Note: the PDK is modified. The flow below ran on IHP SG13G2 with a modified .lib file, in which the cells' delays, pin capacitances and power were randomly rescaled. The results are therefore not those of the original IHP SG13G2. The other PDK files (.lef, .gds, wire RC) are unchanged.

[config.mk]
export PLATFORM = ihp-sg13g2
export DESIGN_NAME = alu_seq_ctrl
export DESIGN_NICKNAME = d
export VERILOG_FILES = /design/src/rtl/alu_seq_ctrl.sv
export SDC_FILE = /design/constraint.sdc
export NUM_CORES = 1
export LEC_CHECK = 0
export BUFFER_PORTS_ARGS = -buffer_cell sg13g2_buf_2
export CAP_MARGIN = 10
export CORE_UTILIZATION = 50
export CTS_BUF_LIST = sg13g2_buf_8
export DETAILED_ROUTE_END_ITERATION = 16
export GPL_ROUTABILITY_DRIVEN = 1
export LIB_FILES = /design/modified/sg13g2_stdcell_typ_1p20V_25C.lib
export PLACE_DENSITY_LB_ADDON = 0.3
export SYNTH_ARGS = -nofsm -noshare
export SYNTH_HDL_FRONTEND = slang
export SYNTH_SLANG_ARGS = --single-unit
[constraint.sdc]
create_clock -name clk -period 6.1 [get_ports clk]
set_input_delay 0.61 -clock clk [delete_from_list [all_inputs] [get_ports clk]]
set_output_delay 0.61 -clock clk [all_outputs]
set_load 0.01 [all_outputs]
[src/rtl/alu_seq_ctrl.sv]
// Multi-cycle command sequencer around a 32-bit combinational ALU with a local
// register file; iterates the single-bit ROR to give rotate-by-N.
module alu_seq_ctrl #(
    parameter int REG_AW = 3
) (
    input  logic              clk,
    input  logic              rst_n,
    input  logic              ld_en,
    input  logic [REG_AW-1:0] ld_addr,
    input  logic [31:0]       ld_data,
    input  logic              cmd_valid,
    output logic              cmd_ready,
    input  logic [3:0]        cmd_op,
    input  logic [REG_AW-1:0] cmd_rd,
    input  logic [REG_AW-1:0] cmd_rs1,
    input  logic [REG_AW-1:0] cmd_rs2,
    input  logic [4:0]        cmd_cnt,
    output logic              rsp_valid,
    input  logic              rsp_ready,
    output logic [31:0]       rsp_data,
    output logic              rsp_zero,
    output logic              rsp_err,
    output logic              busy,
    input  logic [REG_AW-1:0] dbg_addr,
    output logic [31:0]       dbg_data
);

    localparam int NREG = 1 << REG_AW;

    localparam logic [3:0] OP_ADD  = 4'b1010;
    localparam logic [3:0] OP_SUB  = 4'b1011;
    localparam logic [3:0] OP_OR   = 4'b0010;
    localparam logic [3:0] OP_AND  = 4'b1101;
    localparam logic [3:0] OP_NOT  = 4'b1110;
    localparam logic [3:0] OP_XOR  = 4'b0101;
    localparam logic [3:0] OP_XNOR = 4'b0110;
    localparam logic [3:0] OP_ROR  = 4'b0111;

    typedef enum logic [1:0] {IDLE, EXEC, RESP} state_e;

    state_e            state_q, state_d;
    logic [31:0]       a_q, a_d;
    logic [31:0]       b_q, b_d;
    logic [31:0]       res_q, res_d;
    logic [3:0]        op_q, op_d;
    logic [REG_AW-1:0] rd_q, rd_d;
    logic [4:0]        rem_q, rem_d;
    logic              err_q, err_d;
    logic [31:0]       rf_q [NREG];
    logic [31:0]       rf_d [NREG];

    logic [31:0]       alu_out;
    logic              alu_illegal;

    // Combinational ALU: ROR rotates right by exactly one bit.
    always_comb begin
        alu_out     = '0;
        alu_illegal = 1'b0;
        unique case (op_q)
            OP_ADD:  alu_out = a_q + b_q;
            OP_SUB:  alu_out = a_q - b_q;
            OP_OR:   alu_out = a_q | b_q;
            OP_AND:  alu_out = a_q & b_q;
            OP_NOT:  alu_out = ~a_q;
            OP_XOR:  alu_out = a_q ^ b_q;
            OP_XNOR: alu_out = ~(a_q ^ b_q);
            OP_ROR:  alu_out = {a_q[0], a_q[31:1]};
            default: alu_illegal = 1'b1;
        endcase
    end

    // NOTE: every _d gets its hold value first so no path can infer a latch.
    always_comb begin
        state_d = state_q;
        a_d     = a_q;
        b_d     = b_q;
        res_d   = res_q;
        op_d    = op_q;
        rd_d    = rd_q;
        rem_d   = rem_q;
        err_d   = err_q;
        rf_d    = rf_q;

        unique case (state_q)
            IDLE: begin
                if (ld_en) begin
                    rf_d[ld_addr] = ld_data;
                end else if (cmd_valid) begin
                    a_d     = rf_q[cmd_rs1];
                    b_d     = rf_q[cmd_rs2];
                    op_d    = cmd_op;
                    rd_d    = cmd_rd;
                    rem_d   = cmd_cnt;
                    state_d = EXEC;
                end
            end
            EXEC: begin
                if (alu_illegal) begin
                    res_d   = '0;
                    err_d   = 1'b1;
                    state_d = RESP;
                end else if (op_q == OP_ROR) begin
                    if (rem_q != 5'd0) begin
                        a_d   = alu_out;
                        rem_d = rem_q - 5'd1;
                    end else begin
                        res_d       = a_q;
                        rf_d[rd_q]  = a_q;
                        state_d     = RESP;
                    end
                end else begin
                    res_d      = alu_out;
                    rf_d[rd_q] = alu_out;
                    state_d    = RESP;
                end
            end
            RESP: begin
                if (rsp_ready) begin
                    err_d   = 1'b0;
                    state_d = IDLE;
                end
            end
            default: state_d = IDLE;
        endcase
    end

    // NOTE: the register file is reset along with the control state, so it is
    // built from resettable flops rather than an inferred RAM.
    always_ff @(posedge clk or negedge rst_n) begin
        if (!rst_n) begin
            state_q <= IDLE;
            a_q     <= '0;
            b_q     <= '0;
            res_q   <= '0;
            op_q    <= '0;
            rd_q    <= '0;
            rem_q   <= '0;
            err_q   <= 1'b0;
            for (int i = 0; i < NREG; i++) begin
                rf_q[i] <= '0;
            end
        end else begin
            // NOTE: non-blocking updates keep every flop sampling pre-edge values.
            state_q <= state_d;
            a_q     <= a_d;
            b_q     <= b_d;
            res_q   <= res_d;
            op_q    <= op_d;
            rd_q    <= rd_d;
            rem_q   <= rem_d;
            err_q   <= err_d;
            rf_q    <= rf_d;
        end
    end

    // Outputs decode straight from flops; only cmd_ready sees the load strobe.
    assign cmd_ready = (state_q == IDLE) && !ld_en;
    assign busy      = (state_q != IDLE);
    assign rsp_valid = (state_q == RESP);
    assign rsp_data  = res_q;
    assign rsp_zero  = (state_q == RESP) && (res_q == 32'd0);
    assign rsp_err   = err_q;
    assign dbg_data  = rf_q[dbg_addr];

endmodule

[ihp-sg13g2_excerpts/config.mk]
# Excerpt of ihp-sg13g2/config.mk
# A value set with ?= is a default, which the design's own settings replace.
export DONT_USE_CELLS += \
sg13g2_lgcp_1 \
sg13g2_sighold \
sg13g2_slgcp_1 \
sg13g2_dfrbp_2
export IO_PLACER_V ?= Metal2
export IO_PLACER_H ?= Metal3
export CORE_MARGIN ?= 17.5
export PLACE_DENSITY ?= 0.65
export MIN_ROUTING_LAYER    ?= Metal2
export MAX_ROUTING_LAYER    ?= Metal5
[ihp-sg13g2_excerpts/tech.lef]
# Excerpt of ihp-sg13g2/lef/sg13g2_tech.lef
LAYER Metal1
  TYPE ROUTING ;
  DIRECTION HORIZONTAL ;
  PITCH 0.42 ;
  WIDTH 0.16 ;
END Metal1
LAYER Metal2
  TYPE ROUTING ;
  DIRECTION VERTICAL ;
  PITCH 0.48 ;
  WIDTH 0.20 ;
END Metal2
LAYER Metal3
  TYPE ROUTING ;
  DIRECTION HORIZONTAL ;
  PITCH 0.42 ;
  WIDTH 0.20 ;
END Metal3
LAYER Metal4
  TYPE ROUTING ;
  DIRECTION VERTICAL ;
  PITCH 0.48 ;
  WIDTH 0.20 ;
END Metal4
LAYER Metal5
  TYPE ROUTING ;
  DIRECTION HORIZONTAL ;
  PITCH 0.42 ;
  WIDTH 0.20 ;
END Metal5
# Excerpt of ihp-sg13g2/lef/sg13g2_stdcell.lef
SITE CoreSite
  CLASS CORE ;
  SIZE 0.48 BY 3.78 ;
END CoreSite
[ihp-sg13g2_excerpts/setRC.tcl]
# Excerpt of ihp-sg13g2/setRC.tcl
# Resistance in kohm and capacitance in pF, per um of wire. Final timing uses extracted values instead.
set_layer_rc -layer Metal2 -resistance 2.53519E-03 -capacitance 1.69121E-04
set_layer_rc -layer Metal3 -resistance 1.54329E-03 -capacitance 1.82832E-04
set_layer_rc -layer Metal4 -resistance 6.31424E-04 -capacitance 1.66454E-04
set_layer_rc -layer Metal5 -resistance 6.84051E-04 -capacitance 8.57431E-05
set_wire_rc -signal -resistance 2.07259E-03 -capacitance 1.73072E-04
set_wire_rc -clock -resistance 2.48603E-03 -capacitance 1.44812E-04
[ihp-sg13g2_excerpts/modified/cells.lib]
/* modified .lib: these are not the original PDK's values */
/* Excerpt of the modified library that the flow read. Cells: for some kinds of gate, the type with
   the most instances after synthesis of the first run. Some cells of the worst setup path after
   layout of the first run are included. Some of that path's arcs have their delay table, with only
   the index points near the path's slews and loads. Where several tables fit an arc's edges, the
   slowest sets its delay; tables that set no delay on this path are left out. The other tables are
   samples, cut to their first index points. Other cells, attributes and tables are omitted. */
/* /design/modified/sg13g2_stdcell_typ_1p20V_25C.lib (modified) */
library (sg13g2_stdcell_typ_1p20V_25C) {
  delay_model : table_lookup;
  capacitive_load_unit (1,pf);
  leakage_power_unit : "1pW";
  time_unit : "1ns";
  voltage_unit : "1V";
  nom_voltage : 1.2;
  power_lut_template (POWER_7x7ds1) {
    variable_1 : input_transition_time;
    variable_2 : total_output_net_capacitance;
  }
  lu_table_template (TIMING_DELAY_7x7ds1) {
    variable_1 : input_net_transition;
    variable_2 : total_output_net_capacitance;
  }
  power_lut_template (passive_POWER_7x1ds1) {
    variable_1 : input_transition_time;
  }
  cell (sg13g2_a21oi_1) {
    area : 9.072;
    cell_leakage_power : 128.214;
    pin (Y) {
      direction : "output";
      function : "!((A1*A2)+B1)";
      max_capacitance : 0.3;
      internal_power () {
        related_pin : "B1";
        rise_power (POWER_7x7ds1) {
          index_1 ("0.0186, 0.0966, 0.174");
          index_2 ("0.001, 0.0234");
          values ( \
            "0.00284417, 0.00341164", \
            "0.00276878, 0.00309601", \
            "0.00296408, 0.00299893" \
          );
        }
      }
    }
    pin (A1) {
      direction : "input";
      capacitance : 0.00349615;
    }
    pin (A2) {
      direction : "input";
      capacitance : 0.00353741;
    }
    pin (B1) {
      direction : "input";
      capacitance : 0.00333882;
    }
  }
  cell (sg13g2_a22oi_1) {
    area : 10.8486;
    pin (Y) {
      direction : "output";
      function : "!((A1*A2)+(B1*B2))";
      max_capacitance : 0.3;
      timing () {
        related_pin : "B1";
        timing_sense : negative_unate;
        timing_type : combinational;
        when : "(A1 * !A2)";
        cell_rise (TIMING_DELAY_7x7ds1) {
          index_1 ("0.0186, 0.0966");
          index_2 ("0.001, 0.0234");
          values ( \
            "0.0530213, 0.176035", \
            "0.081462, 0.209461" \
          );
        }
      }
    }
    pin (A1) {
      direction : "input";
      capacitance : 0.00360019;
    }
    pin (A2) {
      direction : "input";
      capacitance : 0.003591;
    }
    pin (B1) {
      direction : "input";
      capacitance : 0.00352393;
    }
    pin (B2) {
      direction : "input";
      capacitance : 0.00349785;
    }
  }
  cell (sg13g2_and2_1) {
    area : 9.072;
    cell_leakage_power : 94.9509;
    pin (X) {
      direction : "output";
      function : "(A*B)";
      max_capacitance : 0.3;
      timing () {
        related_pin : "A";
        timing_sense : positive_unate;
        timing_type : combinational;
        cell_rise (TIMING_DELAY_7x7ds1) {
          index_1 ("0.0186, 0.0966, 0.174");
          index_2 ("0.001, 0.0234, 0.039");
          values ( \
            "0.0464082, 0.0945574, 0.125149", \
            "0.068941, 0.117772, 0.14831", \
            "0.0837277, 0.133136, 0.163834" \
          );
        }
      }
    }
    pin (A) {
      direction : "input";
      capacitance : 0.00274596;
    }
    pin (B) {
      direction : "input";
      capacitance : 0.00273901;
    }
  }
  cell (sg13g2_buf_1) {
    area : 7.2576;
    cell_leakage_power : 91.5631;
    pin (X) {
      direction : "output";
      function : "A";
      max_capacitance : 0.3;
      timing () {
        related_pin : "A";
        timing_sense : positive_unate;
        timing_type : combinational;
        cell_fall (TIMING_DELAY_7x7ds1) {
          index_1 ("0.0186, 0.0966, 0.174");
          index_2 ("0.039, 0.0648");
          values ( \
            "0.114219, 0.160134", \
            "0.141668, 0.18762", \
            "0.158818, 0.204892" \
          );
        }
      }
    }
    pin (A) {
      direction : "input";
      capacitance : 0.00237656;
    }
  }
  cell (sg13g2_dfrbpq_1) {
    area : 48.9888;
    cell_leakage_power : 377.782;
    pin (Q) {
      direction : "output";
      function : "IQ";
      max_capacitance : 0.3;
      timing () {
        related_pin : "CLK";
        timing_sense : non_unate;
        timing_type : rising_edge;
        cell_fall (TIMING_DELAY_7x7ds1) {
          index_1 ("0.0186, 0.0966");
          index_2 ("0.0234, 0.039");
          values ( \
            "0.146383, 0.170612", \
            "0.172797, 0.197122" \
          );
        }
      }
    }
    pin (CLK) {
      direction : "input";
      capacitance : 0.00337901;
      internal_power () {
        rise_power (passive_POWER_7x1ds1) {
          index_1 ("0.0186, 0.0966");
          values ( \
            "0.0183377, 0.0176964" \
          );
        }
      }
    }
    pin (D) {
      direction : "input";
      capacitance : 0.00173194;
    }
    pin (RESET_B) {
      direction : "input";
      capacitance : 0.00620573;
    }
    ff (IQ,IQN) {
      clear : "RESET_B'";
      clocked_on : "CLK";
      next_state : "D";
    }
  }
  cell (sg13g2_inv_1) {
    area : 5.4432;
    cell_leakage_power : 61.7431;
    pin (Y) {
      direction : "output";
      function : "!(A)";
      max_capacitance : 0.3;
      timing () {
        related_pin : "A";
        timing_sense : negative_unate;
        timing_type : combinational;
        cell_rise (TIMING_DELAY_7x7ds1) {
          index_1 ("0.0186, 0.0966");
          index_2 ("0.001, 0.0234");
          values ( \
            "0.0156292, 0.0645216", \
            "0.0302734, 0.096808" \
          );
        }
      }
    }
    pin (A) {
      direction : "input";
      capacitance : 0.00263805;
    }
  }
  cell (sg13g2_mux4_1) {
    area : 38.1024;
    cell_leakage_power : 585.869;
    pin (X) {
      direction : "output";
      function : "(A0*(!S0*!S1))+(A1*(S0*!S1))+(A2*(!S0*S1))+(A3*(S0*S1))";
      max_capacitance : 0.3;
      timing () {
        related_pin : "A0";
        timing_sense : positive_unate;
        timing_type : combinational;
        cell_rise (TIMING_DELAY_7x7ds1) {
          index_1 ("0.0186, 0.0966, 0.174");
          index_2 ("0.001, 0.0234");
          values ( \
            "0.137493, 0.217175", \
            "0.170446, 0.250263", \
            "0.198003, 0.278768" \
          );
        }
      }
      internal_power () {
        related_pin : "S1";
        rise_power (POWER_7x7ds1) {
          index_1 ("0.0186, 0.0966, 0.174");
          index_2 ("0.001, 0.0234");
          values ( \
            "0.00966741, 0.0100564", \
            "0.0100488, 0.01052", \
            "0.0104024, 0.0107587" \
          );
        }
      }
    }
    pin (A0) {
      direction : "input";
      capacitance : 0.0028937;
    }
    pin (A1) {
      direction : "input";
      capacitance : 0.00287013;
    }
    pin (A2) {
      direction : "input";
      capacitance : 0.00289229;
    }
    pin (A3) {
      direction : "input";
      capacitance : 0.00295652;
    }
    pin (S0) {
      direction : "input";
      capacitance : 0.00857873;
    }
    pin (S1) {
      direction : "input";
      capacitance : 0.00521877;
    }
  }
  cell (sg13g2_nand2_1) {
    area : 7.2576;
    cell_leakage_power : 85.3079;
    pin (Y) {
      direction : "output";
      function : "!(A*B)";
      max_capacitance : 0.3;
    }
    pin (A) {
      direction : "input";
      capacitance : 0.00271277;
    }
    pin (B) {
      direction : "input";
      capacitance : 0.00279943;
    }
  }
  cell (sg13g2_nand4_1) {
    area : 10.8864;
    pin (Y) {
      direction : "output";
      function : "!(A*B*C*D)";
      max_capacitance : 0.3;
      timing () {
        related_pin : "D";
        timing_sense : negative_unate;
        timing_type : combinational;
        cell_fall (TIMING_DELAY_7x7ds1) {
          index_1 ("0.174, 0.3294");
          index_2 ("0.001, 0.0234, 0.039");
          values ( \
            "0.11891, 0.29463, 0.410671", \
            "0.143341, 0.332774, 0.451733" \
          );
        }
      }
    }
    pin (A) {
      direction : "input";
      capacitance : 0.00269877;
    }
    pin (B) {
      direction : "input";
      capacitance : 0.00282972;
    }
    pin (C) {
      direction : "input";
      capacitance : 0.00284733;
    }
    pin (D) {
      direction : "input";
      capacitance : 0.00281938;
    }
  }
  cell (sg13g2_nor2_1) {
    area : 7.2576;
    cell_leakage_power : 72.1434;
    pin (Y) {
      direction : "output";
      function : "!(A+B)";
      max_capacitance : 0.3;
      timing () {
        related_pin : "B";
        timing_sense : negative_unate;
        timing_type : combinational;
        cell_rise (TIMING_DELAY_7x7ds1) {
          index_1 ("0.174, 0.3294, 0.6408");
          index_2 ("0.039, 0.0648");
          values ( \
            "0.377118, 0.54813", \
            "0.455175, 0.631626", \
            "0.583528, 0.784797" \
          );
        }
      }
    }
    pin (A) {
      direction : "input";
      capacitance : 0.00270621;
    }
    pin (B) {
      direction : "input";
      capacitance : 0.00259796;
    }
  }
  cell (sg13g2_o21ai_1) {
    area : 9.072;
    cell_leakage_power : 92.4472;
    pin (Y) {
      direction : "output";
      function : "!((A1+A2)*B1)";
      max_capacitance : 0.3;
      timing () {
        related_pin : "A2";
        timing_sense : negative_unate;
        timing_type : combinational;
        cell_fall (TIMING_DELAY_7x7ds1) {
          index_1 ("0.0966, 0.174");
          index_2 ("0.001, 0.0234");
          values ( \
            "0.0500525, 0.134993", \
            "0.060217, 0.158122" \
          );
        }
      }
    }
    pin (A1) {
      direction : "input";
      capacitance : 0.00310183;
    }
    pin (A2) {
      direction : "input";
      capacitance : 0.00307335;
    }
    pin (B1) {
      direction : "input";
      capacitance : 0.00295286;
    }
  }
  cell (sg13g2_or2_1) {
    area : 9.072;
    cell_leakage_power : 136.725;
    pin (X) {
      direction : "output";
      function : "(A+B)";
      max_capacitance : 0.3;
      timing () {
        related_pin : "B";
        timing_sense : positive_unate;
        timing_type : combinational;
        cell_fall (TIMING_DELAY_7x7ds1) {
          index_1 ("0.0966, 0.174");
          index_2 ("0.001, 0.0234");
          values ( \
            "0.130954, 0.203819", \
            "0.156116, 0.230662" \
          );
        }
      }
    }
    pin (A) {
      direction : "input";
      capacitance : 0.00254281;
    }
    pin (B) {
      direction : "input";
      capacitance : 0.00236603;
    }
  }
  cell (sg13g2_xnor2_1) {
    area : 14.5152;
    cell_leakage_power : 128.546;
    pin (Y) {
      direction : "output";
      function : "!(A^B)";
      max_capacitance : 0.3;
      timing () {
        related_pin : "A";
        timing_sense : positive_unate;
        timing_type : combinational;
        when : "B";
        cell_fall (TIMING_DELAY_7x7ds1) {
          index_1 ("0.0966, 0.174, 0.3294");
          index_2 ("0.001, 0.0234");
          values ( \
            "0.130215, 0.248507", \
            "0.158812, 0.277687", \
            "0.199884, 0.320082" \
          );
        }
      }
    }
    pin (A) {
      direction : "input";
      capacitance : 0.00573423;
    }
    pin (B) {
      direction : "input";
      capacitance : 0.00519008;
    }
  }
}
The following results are with the modified .lib, not the original.
The excerpt's cells in the synthesized netlist of the first run
{ "synth_cells_by_type": {"columns": ["cell_type", "count", "area_um2"], "rows": [
  ["buf_1", 442, 3207.9],
  ["dfrbpq_1", 367, 17978.9],
  ["a21oi_1", 356, 3229.6],
  ["o21ai_1", 340, 3084.5],
  ["nand2_1", 333, 2416.8],
  ["a22oi_1", 278, 3015.9],
  ["nor2_1", 266, 1930.5],
  ["mux4_1", 192, 7315.7],
  ["xnor2_1", 71, 1030.6],
  ["inv_1", 69, 375.6],
  ["and2_1", 60, 544.3],
  ["or2_1", 51, 462.7],
  ["nand4_1", 27, 293.9],
  ["types not in the excerpt (25)", 570, 7317.5],
  ["all cells", 3422, 52204.3]
]} }

Worst setup path after layout of the first run, arc by arc
Loads are pin plus wire capacitance. Wire resistance can move a delay away from a plain table lookup.
{ "layout_path_start": {"path_kind": "reg2reg", "launch_clk_at_ns": 0.2554} }
{ "layout_arcs": {"columns": ["cell_type", "pins", "edge_in_out", "wire_delay_in_ns", "input_slew_ns", "fanout", "output_load_pF", "arc_delay_ns", "t_out_ns"], "rows": [
  ["dfrbpq_1", "CLK->Q", "rise->fall", 0.0000, 0.0298, 7, 0.0296, 0.1596, 0.4150],
  ["nor4_1", "C->Y", "fall->rise", 0.0003, 0.0674, 4, 0.0246, 0.4545, 0.8698],
  ["nand4_1", "C->Y", "rise->fall", 0.0002, 0.5198, 4, 0.0307, 0.4427, 1.3127],
  ["nor2_1", "B->Y", "fall->rise", 0.0011, 0.3697, 7, 0.0403, 0.4805, 1.7942],
  ["a221oi_1", "A1->Y", "rise->fall", 0.0008, 0.4331, 4, 0.0195, 0.2771, 2.0721],
  ["xnor2_1", "B->Y", "fall->rise", 0.0002, 0.2096, 2, 0.0117, 0.2165, 2.2888],
  ["nand4_1", "D->Y", "rise->fall", 0.0001, 0.1947, 2, 0.0132, 0.2190, 2.5078],
  ["nor4_2", "A->Y", "fall->rise", 0.0001, 0.1741, 2, 0.0169, 0.2872, 2.7951],
  ["nor3_2", "A->Y", "rise->fall", 0.0006, 0.2448, 3, 0.0160, 0.1378, 2.9335],
  ["a21o_1", "B1->X", "fall->fall", 0.0003, 0.0906, 4, 0.0178, 0.1567, 3.0905],
  ["nand4_1", "C->Y", "fall->rise", 0.0003, 0.0663, 1, 0.0055, 0.0630, 3.1538],
  ["nand4_1", "C->Y", "rise->fall", 0.0000, 0.0555, 4, 0.0265, 0.2778, 3.4316],
  ["xnor2_1", "A->Y", "fall->fall", 0.0004, 0.2933, 1, 0.0034, 0.2032, 3.6352],
  ["o21ai_1", "A2->Y", "fall->rise", 0.0000, 0.0841, 2, 0.0101, 0.1196, 3.7548],
  ["o21ai_1", "A2->Y", "rise->fall", 0.0001, 0.1086, 2, 0.0079, 0.0783, 3.8333],
  ["buf_1", "A->X", "fall->fall", 0.0001, 0.0600, 8, 0.0390, 0.1280, 3.9614],
  ["or2_1", "B->X", "fall->fall", 0.0011, 0.1009, 1, 0.0057, 0.1476, 4.1100],
  ["a22oi_1", "B1->Y", "fall->rise", 0.0000, 0.0400, 1, 0.0032, 0.0731, 4.1832]
]} }
{ "layout_path_end": {"t_arrival_ns": 4.1832, "required_time_ns": 6.2697, "setup_slack_ns": 2.0864} }

The following results are with the modified .lib, not the original.
==> run_results.csv, run 1 <==
group,metric,value,unit
floorplanning,area_of_the_die,128000,um^2
timing,timing_hold_violations_final,0,
final_layout,most_frequent_standard_cell_in_the_layout_excluding_fill_and_tap_cells,"sg13g2_buf_1",
grt,antenna_found_initial,0,
power,power_frac_clock,0.127,
synthesis,ys.warnings.count,1,
setup_path,worst-endpoint-arrival,4.18,ns
cts,htree_levels,3,
setup_path,critical_path_class,"flop to flop",
cts,clk_latency,0.26,ns
timing,setup_violations,0,
final_layout,final.fill_count,5850,
cts,clock-root-buffer,"sg13g2_buf_8",
power,design_power_total,16.7,mW
synthesis,post_synthesis_average_cell_area,15.3,um^2
routing,detail_route.iter0.violations,2651,
placed_design,final_wtd_congestion,0.566,
cts,cts-buffers-inserted,56,
timing,max_fanout_violation_count,0,
floorplanning,io_pins,130,
setup_path,critPathCaptureType,"flop",
grt,global_route.overflow_total,0,
synthesis,yosysSeqAreaShare,0.344,
grt,gr-usage-metal4,0.00735,
cts,clk_transition_reported_paths,0.03,ns
routing,drt_wl_total,146,mm
floorplanning,chipWidth,358,um
floorplanning,floorplan.die.height,358,um
status,run_status,"completed",
floorplanning,core-area,104000,um^2
power,power_switching,4.64,mW
timing,post-route-period-util,0.658,
routing,drt_wl_cell,40.2,um
final_layout,antenna-diode-count,0,
power,vdd.ir_drop.worst,6.45,mV
cts,tritoncts,"built",
synthesis,synth_cells,3422,
synthesis,postSynthNetCount,3483,
power,power.density_cell_area,305,nW/um^2
final_layout,layout-drive-gt1-share,0.0567,
floorplanning,initial_core_util,0.504,
timing,tns,0,ns
setup_path,worst-path-max-fanout,8,
power,total_leakage_power,4210,nW
routing,drc,0,
cts,clk_path_buf_depth,3,
timing,worst_pin_slew,1.75,ns
grt,gr-max-usage-layer,"Metal2",
grt,gr-usage-metal2,0.324,
cts,cts_hold_buf,0,
final_layout,syn_to_final_growth,4.56,%
grt,grt_first_pass_wirelength,213,mm
floorplanning,fp-row-count,85,
synthesis,post_synth_instance_area,52200,um^2
placed_design,port_buffers,129,
setup_path,critPathRequiredTime,6.27,ns
grt,overall_routing_resource_usage,0.144,
placed_design,place.detailed.hpwl,115,mm
cts,cts.repair_timing.setup_buffer_count,0,
job,timing.max_cap.violations,0,
hold_path,holdCritPathClass,"flop to flop",
grt,use_metal3,0.248,
timing,clock_skew,0.0128,ns
timing,timing.max_slew.rel_slack,0.301,
synthesis,ys_types,38,
power,power_switching_share,0.279,
power,pwr-share-seq,0.483,
grt,grt_start_max_net_pins,9,
cts,clock_sinks,367,
cts,cts_repair_resize_count,0,
timing,achievable-frequency,0.249,GHz
routing,detailedRoute.firstPassIterationCount,5,
setup_path,kind_of_start_point_of_the_critical_path,"flop",
final_layout,nets,3674,
routing,detailroute.via_count,28600,
final_layout,commonest_non_fill_non_tap_cells_in_the_layout,"492 x sg13g2_buf_1, 367 x sg13g2_dfrbpq_1, 356 x sg13g2_a21oi_1",
power,comb_power_share,0.390,
grt,via_count_of_the_first_global_routing_pass,27300,
power,internal-power,12.0,mW
routing,final_antenna_net_count,0,
synthesis,ys_ff_latch,367,
floorplanning,well_tap_count,0,
routing,route.detailed.vias_per_inst,7.90,
timing,rsz0062_at_grt,"no",
timing,drv_slew,0,
timing,layout_min_cycle_time,4.01,ns
synthesis,flip_flop_cell_with_the_highest_count_after_synthesis,"sg13g2_dfrbpq_1",
[state kept, by name, indices dropped and copies added (netlist names)]
name      cells
rd_q          3
rsp_data     32
rem_q         5
rf_q        256
b_q          32
op_q          4
rsp_err       1
a_q          32
state_q       2
[worst paths after layout]
path                                     start               endpoint  slack, ns  cells past startpoint
setup / recovery            b_q[2]$_DFFE_PN0P_   rf_q[29]$_DFFE_PN0P_       2.09                     17
hold / removal             a_q[12]$_DFFE_PN0P_    a_q[12]$_DFFE_PN0P_       0.21                      2
setup reg to reg            b_q[2]$_DFFE_PN0P_   rf_q[29]$_DFFE_PN0P_       2.09                     17
hold reg to reg            a_q[12]$_DFFE_PN0P_    a_q[12]$_DFFE_PN0P_       0.21                      2
max in group asynchronous                rst_n  rf_q[195]$_DFFE_PN0P_       3.99                      9
min in group asynchronous                rst_n  rf_q[116]$_DFFE_PN0P_       0.56                      1
[stage by stage]
step                utilization  setup slack, ns  hold WS, ns  cells  cell area [um^2]
global route              0.527             1.79        0.215   3618             54600
global placement          0.513             2.30        0.198   3555             53200
finish                    0.527             2.09        0.206   3618             54600
CTS                       0.527             2.20        0.207   3618             54600
floorplan                     -             3.43        0.189   3422             52200
detailed placement        0.513             2.22        0.201   3555             53200
[Yosys cell counts, drive strengths merged, types with 15 or more instances]
| cell | count | area share |
|---|---|---|
| buf | 488 | 0.073 |
| dfrbpq | 367 | 0.34 |
| a21oi | 358 | 0.062 |
| o21ai | 340 | 0.059 |
| nand2 | 335 | 0.047 |
| a22oi | 278 | 0.058 |
| nor2 | 267 | 0.037 |
| mux4 | 192 | 0.14 |
| mux2 | 120 | 0.042 |
| a221oi | 71 | 0.020 |
| xnor2 | 71 | 0.020 |
| inv | 70 | 0.0073 |
| nand2b | 68 | 0.012 |
| and2 | 60 | 0.010 |
| nor2b | 55 | 0.0096 |
| or2 | 53 | 0.0093 |
| nand3 | 49 | 0.0085 |
| nor3 | 42 | 0.0079 |
| a21o | 28 | 0.0068 |
| nand4 | 27 | 0.0056 |
| nor4 | 26 | 0.0063 |
| and3 | 15 | 0.0036 |
[critical path, stage by stage (launching register included)]
cell and delay [ns]:
sg13g2_dfrbpq_1 0.16, sg13g2_nor4_1 0.45, sg13g2_nand4_1 0.44, sg13g2_nor2_1 0.48
sg13g2_a221oi_1 0.28, sg13g2_xnor2_1 0.22, sg13g2_nand4_1 0.22, sg13g2_nor4_2 0.29
sg13g2_nor3_2 0.14, sg13g2_a21o_1 0.16, sg13g2_nand4_1 0.06, sg13g2_nand4_1 0.28
sg13g2_xnor2_1 0.20, sg13g2_o21ai_1 0.12, sg13g2_o21ai_1 0.08, sg13g2_buf_1 0.13
sg13g2_or2_1 0.15, sg13g2_a22oi_1 0.07
[routing by layer]
| metal | wire length, um | share of wire |
|---|---|---|
| Metal5 | 1110 | 0.0076 |
| Metal4 | 10700 | 0.074 |
| Metal3 | 70000 | 0.48 |
| Metal2 | 63800 | 0.44 |
[power by group through the flow]
stage | combinational, mW | sequential, mW | clock [mW]
finish | 6.49 | 8.05 | 2.12
global route | 6.91 | 8.12 | 2.18
CTS | 6.36 | 8.02 | 2.09
detailed placement | 6.34 | 8.06 | 0
global placement | 6.23 | 8.00 | 0
floorplan | 5.12 | 7.75 | 0
[layout make-up]
| cell class | instances | area [um^2] | share of cell area |
|---|---|---|---|
| sequential | 367 | 18000 | 0.329 |
| inverter | 70 | 383 | 0.00701 |
| multi-input combinational | 2497 | 30100 | 0.551 |
| timing repair buffer | 621 | 4740 | 0.0868 |
| clock inverter | 3 | 16.3 | 0.000299 |
| clock buffer | 60 | 1420 | 0.0259 |
[kinds of logic after synthesis]
kind of cell / synth area share
mux: 0.182
buf+inv: 0.0800
xor+xnor: 0.0234
simple gates: 0.165
compound gates: 0.206
flops: 0.344
(Power assumes the default switching activity.)
==> run 2, diff against run 1 <==
==> constraint.sdc (replaced) <==
create_clock -name clk -period 4 [get_ports clk]
set_input_delay 0.4 -clock clk [delete_from_list [all_inputs] [get_ports clk]]
set_output_delay 0.4 -clock clk [all_outputs]
set_load 0.01 [all_outputs]
The following results are with the modified .lib, not the original.
==> run_results.csv, run 2 (synthesis results as in run 1) <==
group,metric,value,unit
status,run_status,"completed",
timing,timing_hold_violations_final,0,
setup_path,critPathCaptureType,"flop",
final_layout,syn_to_final_growth,4.56,%
grt,grt_first_pass_wirelength,214,mm
routing,drc,0,
final_layout,seqCellArea,18000,um^2
placed_design,port_buffers,129,
routing,route.detailed.vias_per_inst,7.95,
cts,clock-root-buffer,"sg13g2_buf_8",
routing,detailedRoute.firstPassIterationCount,5,
grt,via_count_of_the_first_global_routing_pass,27500,
timing,max_fanout_violation_count,0,
power,vdd.ir_drop.worst,7.79,mV
setup_path,timing.critical_path.cells,"nor4_1 -> nand4_1 -> or4_1 -> a221oi_1 -> and2_1 -> a21o_1 -> nand4_1 -> nor4_2 -> nor3_2 -> a21o_1 -> nand4_1 -> nand4_1 -> xnor2_1 -> o21ai_1 -> o21ai_1 -> buf_1 -> or2_1 -> a22oi_1",
setup_path,worst-endpoint-arrival,3.82,ns
final_layout,commonest_non_fill_non_tap_cells_in_the_layout,"500 x sg13g2_buf_1, 367 x sg13g2_dfrbpq_1, 356 x sg13g2_a21oi_1",
setup_path,cpMostUsedCell,"sg13g2_nand4_1",
final_layout,fin_cells,3623,
setup_path,critical_path_class,"flop to flop",
final_layout,nets,3683,
cts,cts.repair_timing.setup_buffer_count,0,
final_layout,postLayoutCellArea,54600,um^2
setup_path,kind_of_start_point_of_the_critical_path,"flop",
floorplanning,floorplan.die.height,358,um
timing,achievable-frequency,0.274,GHz
timing,rsz0062_at_grt,"no",
cts,tritoncts,"built",
setup_path,r2r_cells,18,
routing,wl_metal2,64.7,mm
cts,clock_sinks,367,
timing,post-route-period-util,0.913,
setup_path,cpPeakStageDelay,0.38,ns
placed_design,placed_cells_incl_taps,3565,
floorplanning,fp-row-count,85,
floorplanning,chipWidth,358,um
cts,clk_latency,0.26,ns
floorplanning,well_tap_count,0,
final_layout,multi_input_comb_area,30100,um^2
grt,antenna_found_initial,0,
hold_path,hold_crit_depth,2,
floorplanning,initial_core_util,0.504,
floorplanning,core-area,104000,um^2
timing,clock_skew,0.0121,ns
grt,overall_routing_resource_usage,0.145,
timing,drv_slew,0,
cts,clk_path_buf_depth,3,
timing,timing.max_slew.rel_slack,0.639,
floorplanning,io_pins,130,
hold_path,holdCritPathClass,"flop to flop",
power,total_leakage_power,4210,nW
final_layout,final.fill_count,5880,
final_layout,antenna-diode-count,0,
cts,cts_hold_buf,0,
routing,final_antenna_net_count,0,
final_layout,layout-drive-gt1-share,0.0566,
routing,routed-wl-metal4,10.3,mm
setup_path,critPathRequiredTime,4.16,ns
final_layout,top_register,"rf_q",
placed_design,place.detailed.hpwl,115,mm
setup_path,worst-path-max-fanout,8,
timing,setup_violations,0,
routing,drt_wl_total,147,mm
floorplanning,area_of_the_die,128000,um^2
timing,worst_pin_slew,0.904,ns
routing,detail_route.iter0.violations,2483,
timing,layout_min_cycle_time,3.65,ns
power,power.density_cell_area,464,nW/um^2
grt,global_route.overflow_total,0,
grt,grt_start_max_net_pins,9,
placed_design,postPlaceCellArea,53200,um^2
placed_design,final_wtd_congestion,0.559,
timing,fin_hold_ws,0.211,ns
timing,tns,0,ns
cts,htree_levels,3,
final_layout,most_frequent_standard_cell_in_the_layout_excluding_fill_and_tap_cells,"sg13g2_buf_1",
routing,route.metal3.wl,70.9,mm
job,timing.max_cap.violations,0,
routing,drt_wl_cell,40.5,um
final_layout,largest_register_ff_count,256,
cts,clk_transition_reported_paths,0.03,ns
cts,cts-buffers-inserted,55,
cts,cts_repair_resize_count,0,
setup_path,crit_slowest_cell,"sg13g2_nand4_1",
routing,detailroute.via_count,28800,
## run 2: metrics by stage
stage | total power, mW | worst slack [ns] | util
after floorplan | 19.6 | 1.33 | -
after global placement | 21.8 | 0.472 | 0.514
after detailed placement | 22.0 | 0.367 | 0.514
after CTS | 25.1 | 0.354 | 0.527
after global routing | 26.2 | 0.0853 | 0.527
final | 25.3 | 0.346 | 0.527
## run 2: report_power, final
group / switching [mW] / internal [mW]
Clock: 1.09 / 2.02
Sequential: 0.996 / 11.3
Combinational: 5.01 / 4.94
Total: 7.10 / 18.2
## run 2: cell type report
cell class | count | area share
Inverter | 70 | 0.00701
Multi-Input combinational cell | 2497 | 0.551
Sequential cell | 367 | 0.329
Timing Repair Buffer | 631 | 0.0882
Clock inverter | 1 | 0.0000997
Clock buffer | 57 | 0.0246
## run 2: worst paths after layout
check	start	end	slack (ns)
max in group asynchronous	rst_n	rf_q[228]$_DFFE_PN0P_	2.50
hold / removal	a_q[12]$_DFFE_PN0P_	a_q[12]$_DFFE_PN0P_	0.21
hold reg to reg	a_q[12]$_DFFE_PN0P_	a_q[12]$_DFFE_PN0P_	0.21
min in group asynchronous	rst_n	rsp_data[27]$_DFFE_PN0P_	0.35
setup / recovery	b_q[5]$_DFFE_PN0P_	rf_q[253]$_DFFE_PN0P_	0.35
setup reg to reg	b_q[5]$_DFFE_PN0P_	rf_q[253]$_DFFE_PN0P_	0.35
## run 2: metal layers
layer   part of all wire  global-route usage  vias up
Metal1                 -                   -    13200
Metal2              0.44               0.327    13900
Metal3              0.48               0.250     1660
Metal4             0.070             0.00738       58
Metal5            0.0051            0.000939        -
## run 2: worst max-delay path: cells and delay by family, from the launching register on
kind,cells,cell delay (ns)
simple gates,10,2.21
flops,1,0.16
xor+xnor,1,0.20
compound gates,6,0.85
buf+inv,1,0.13
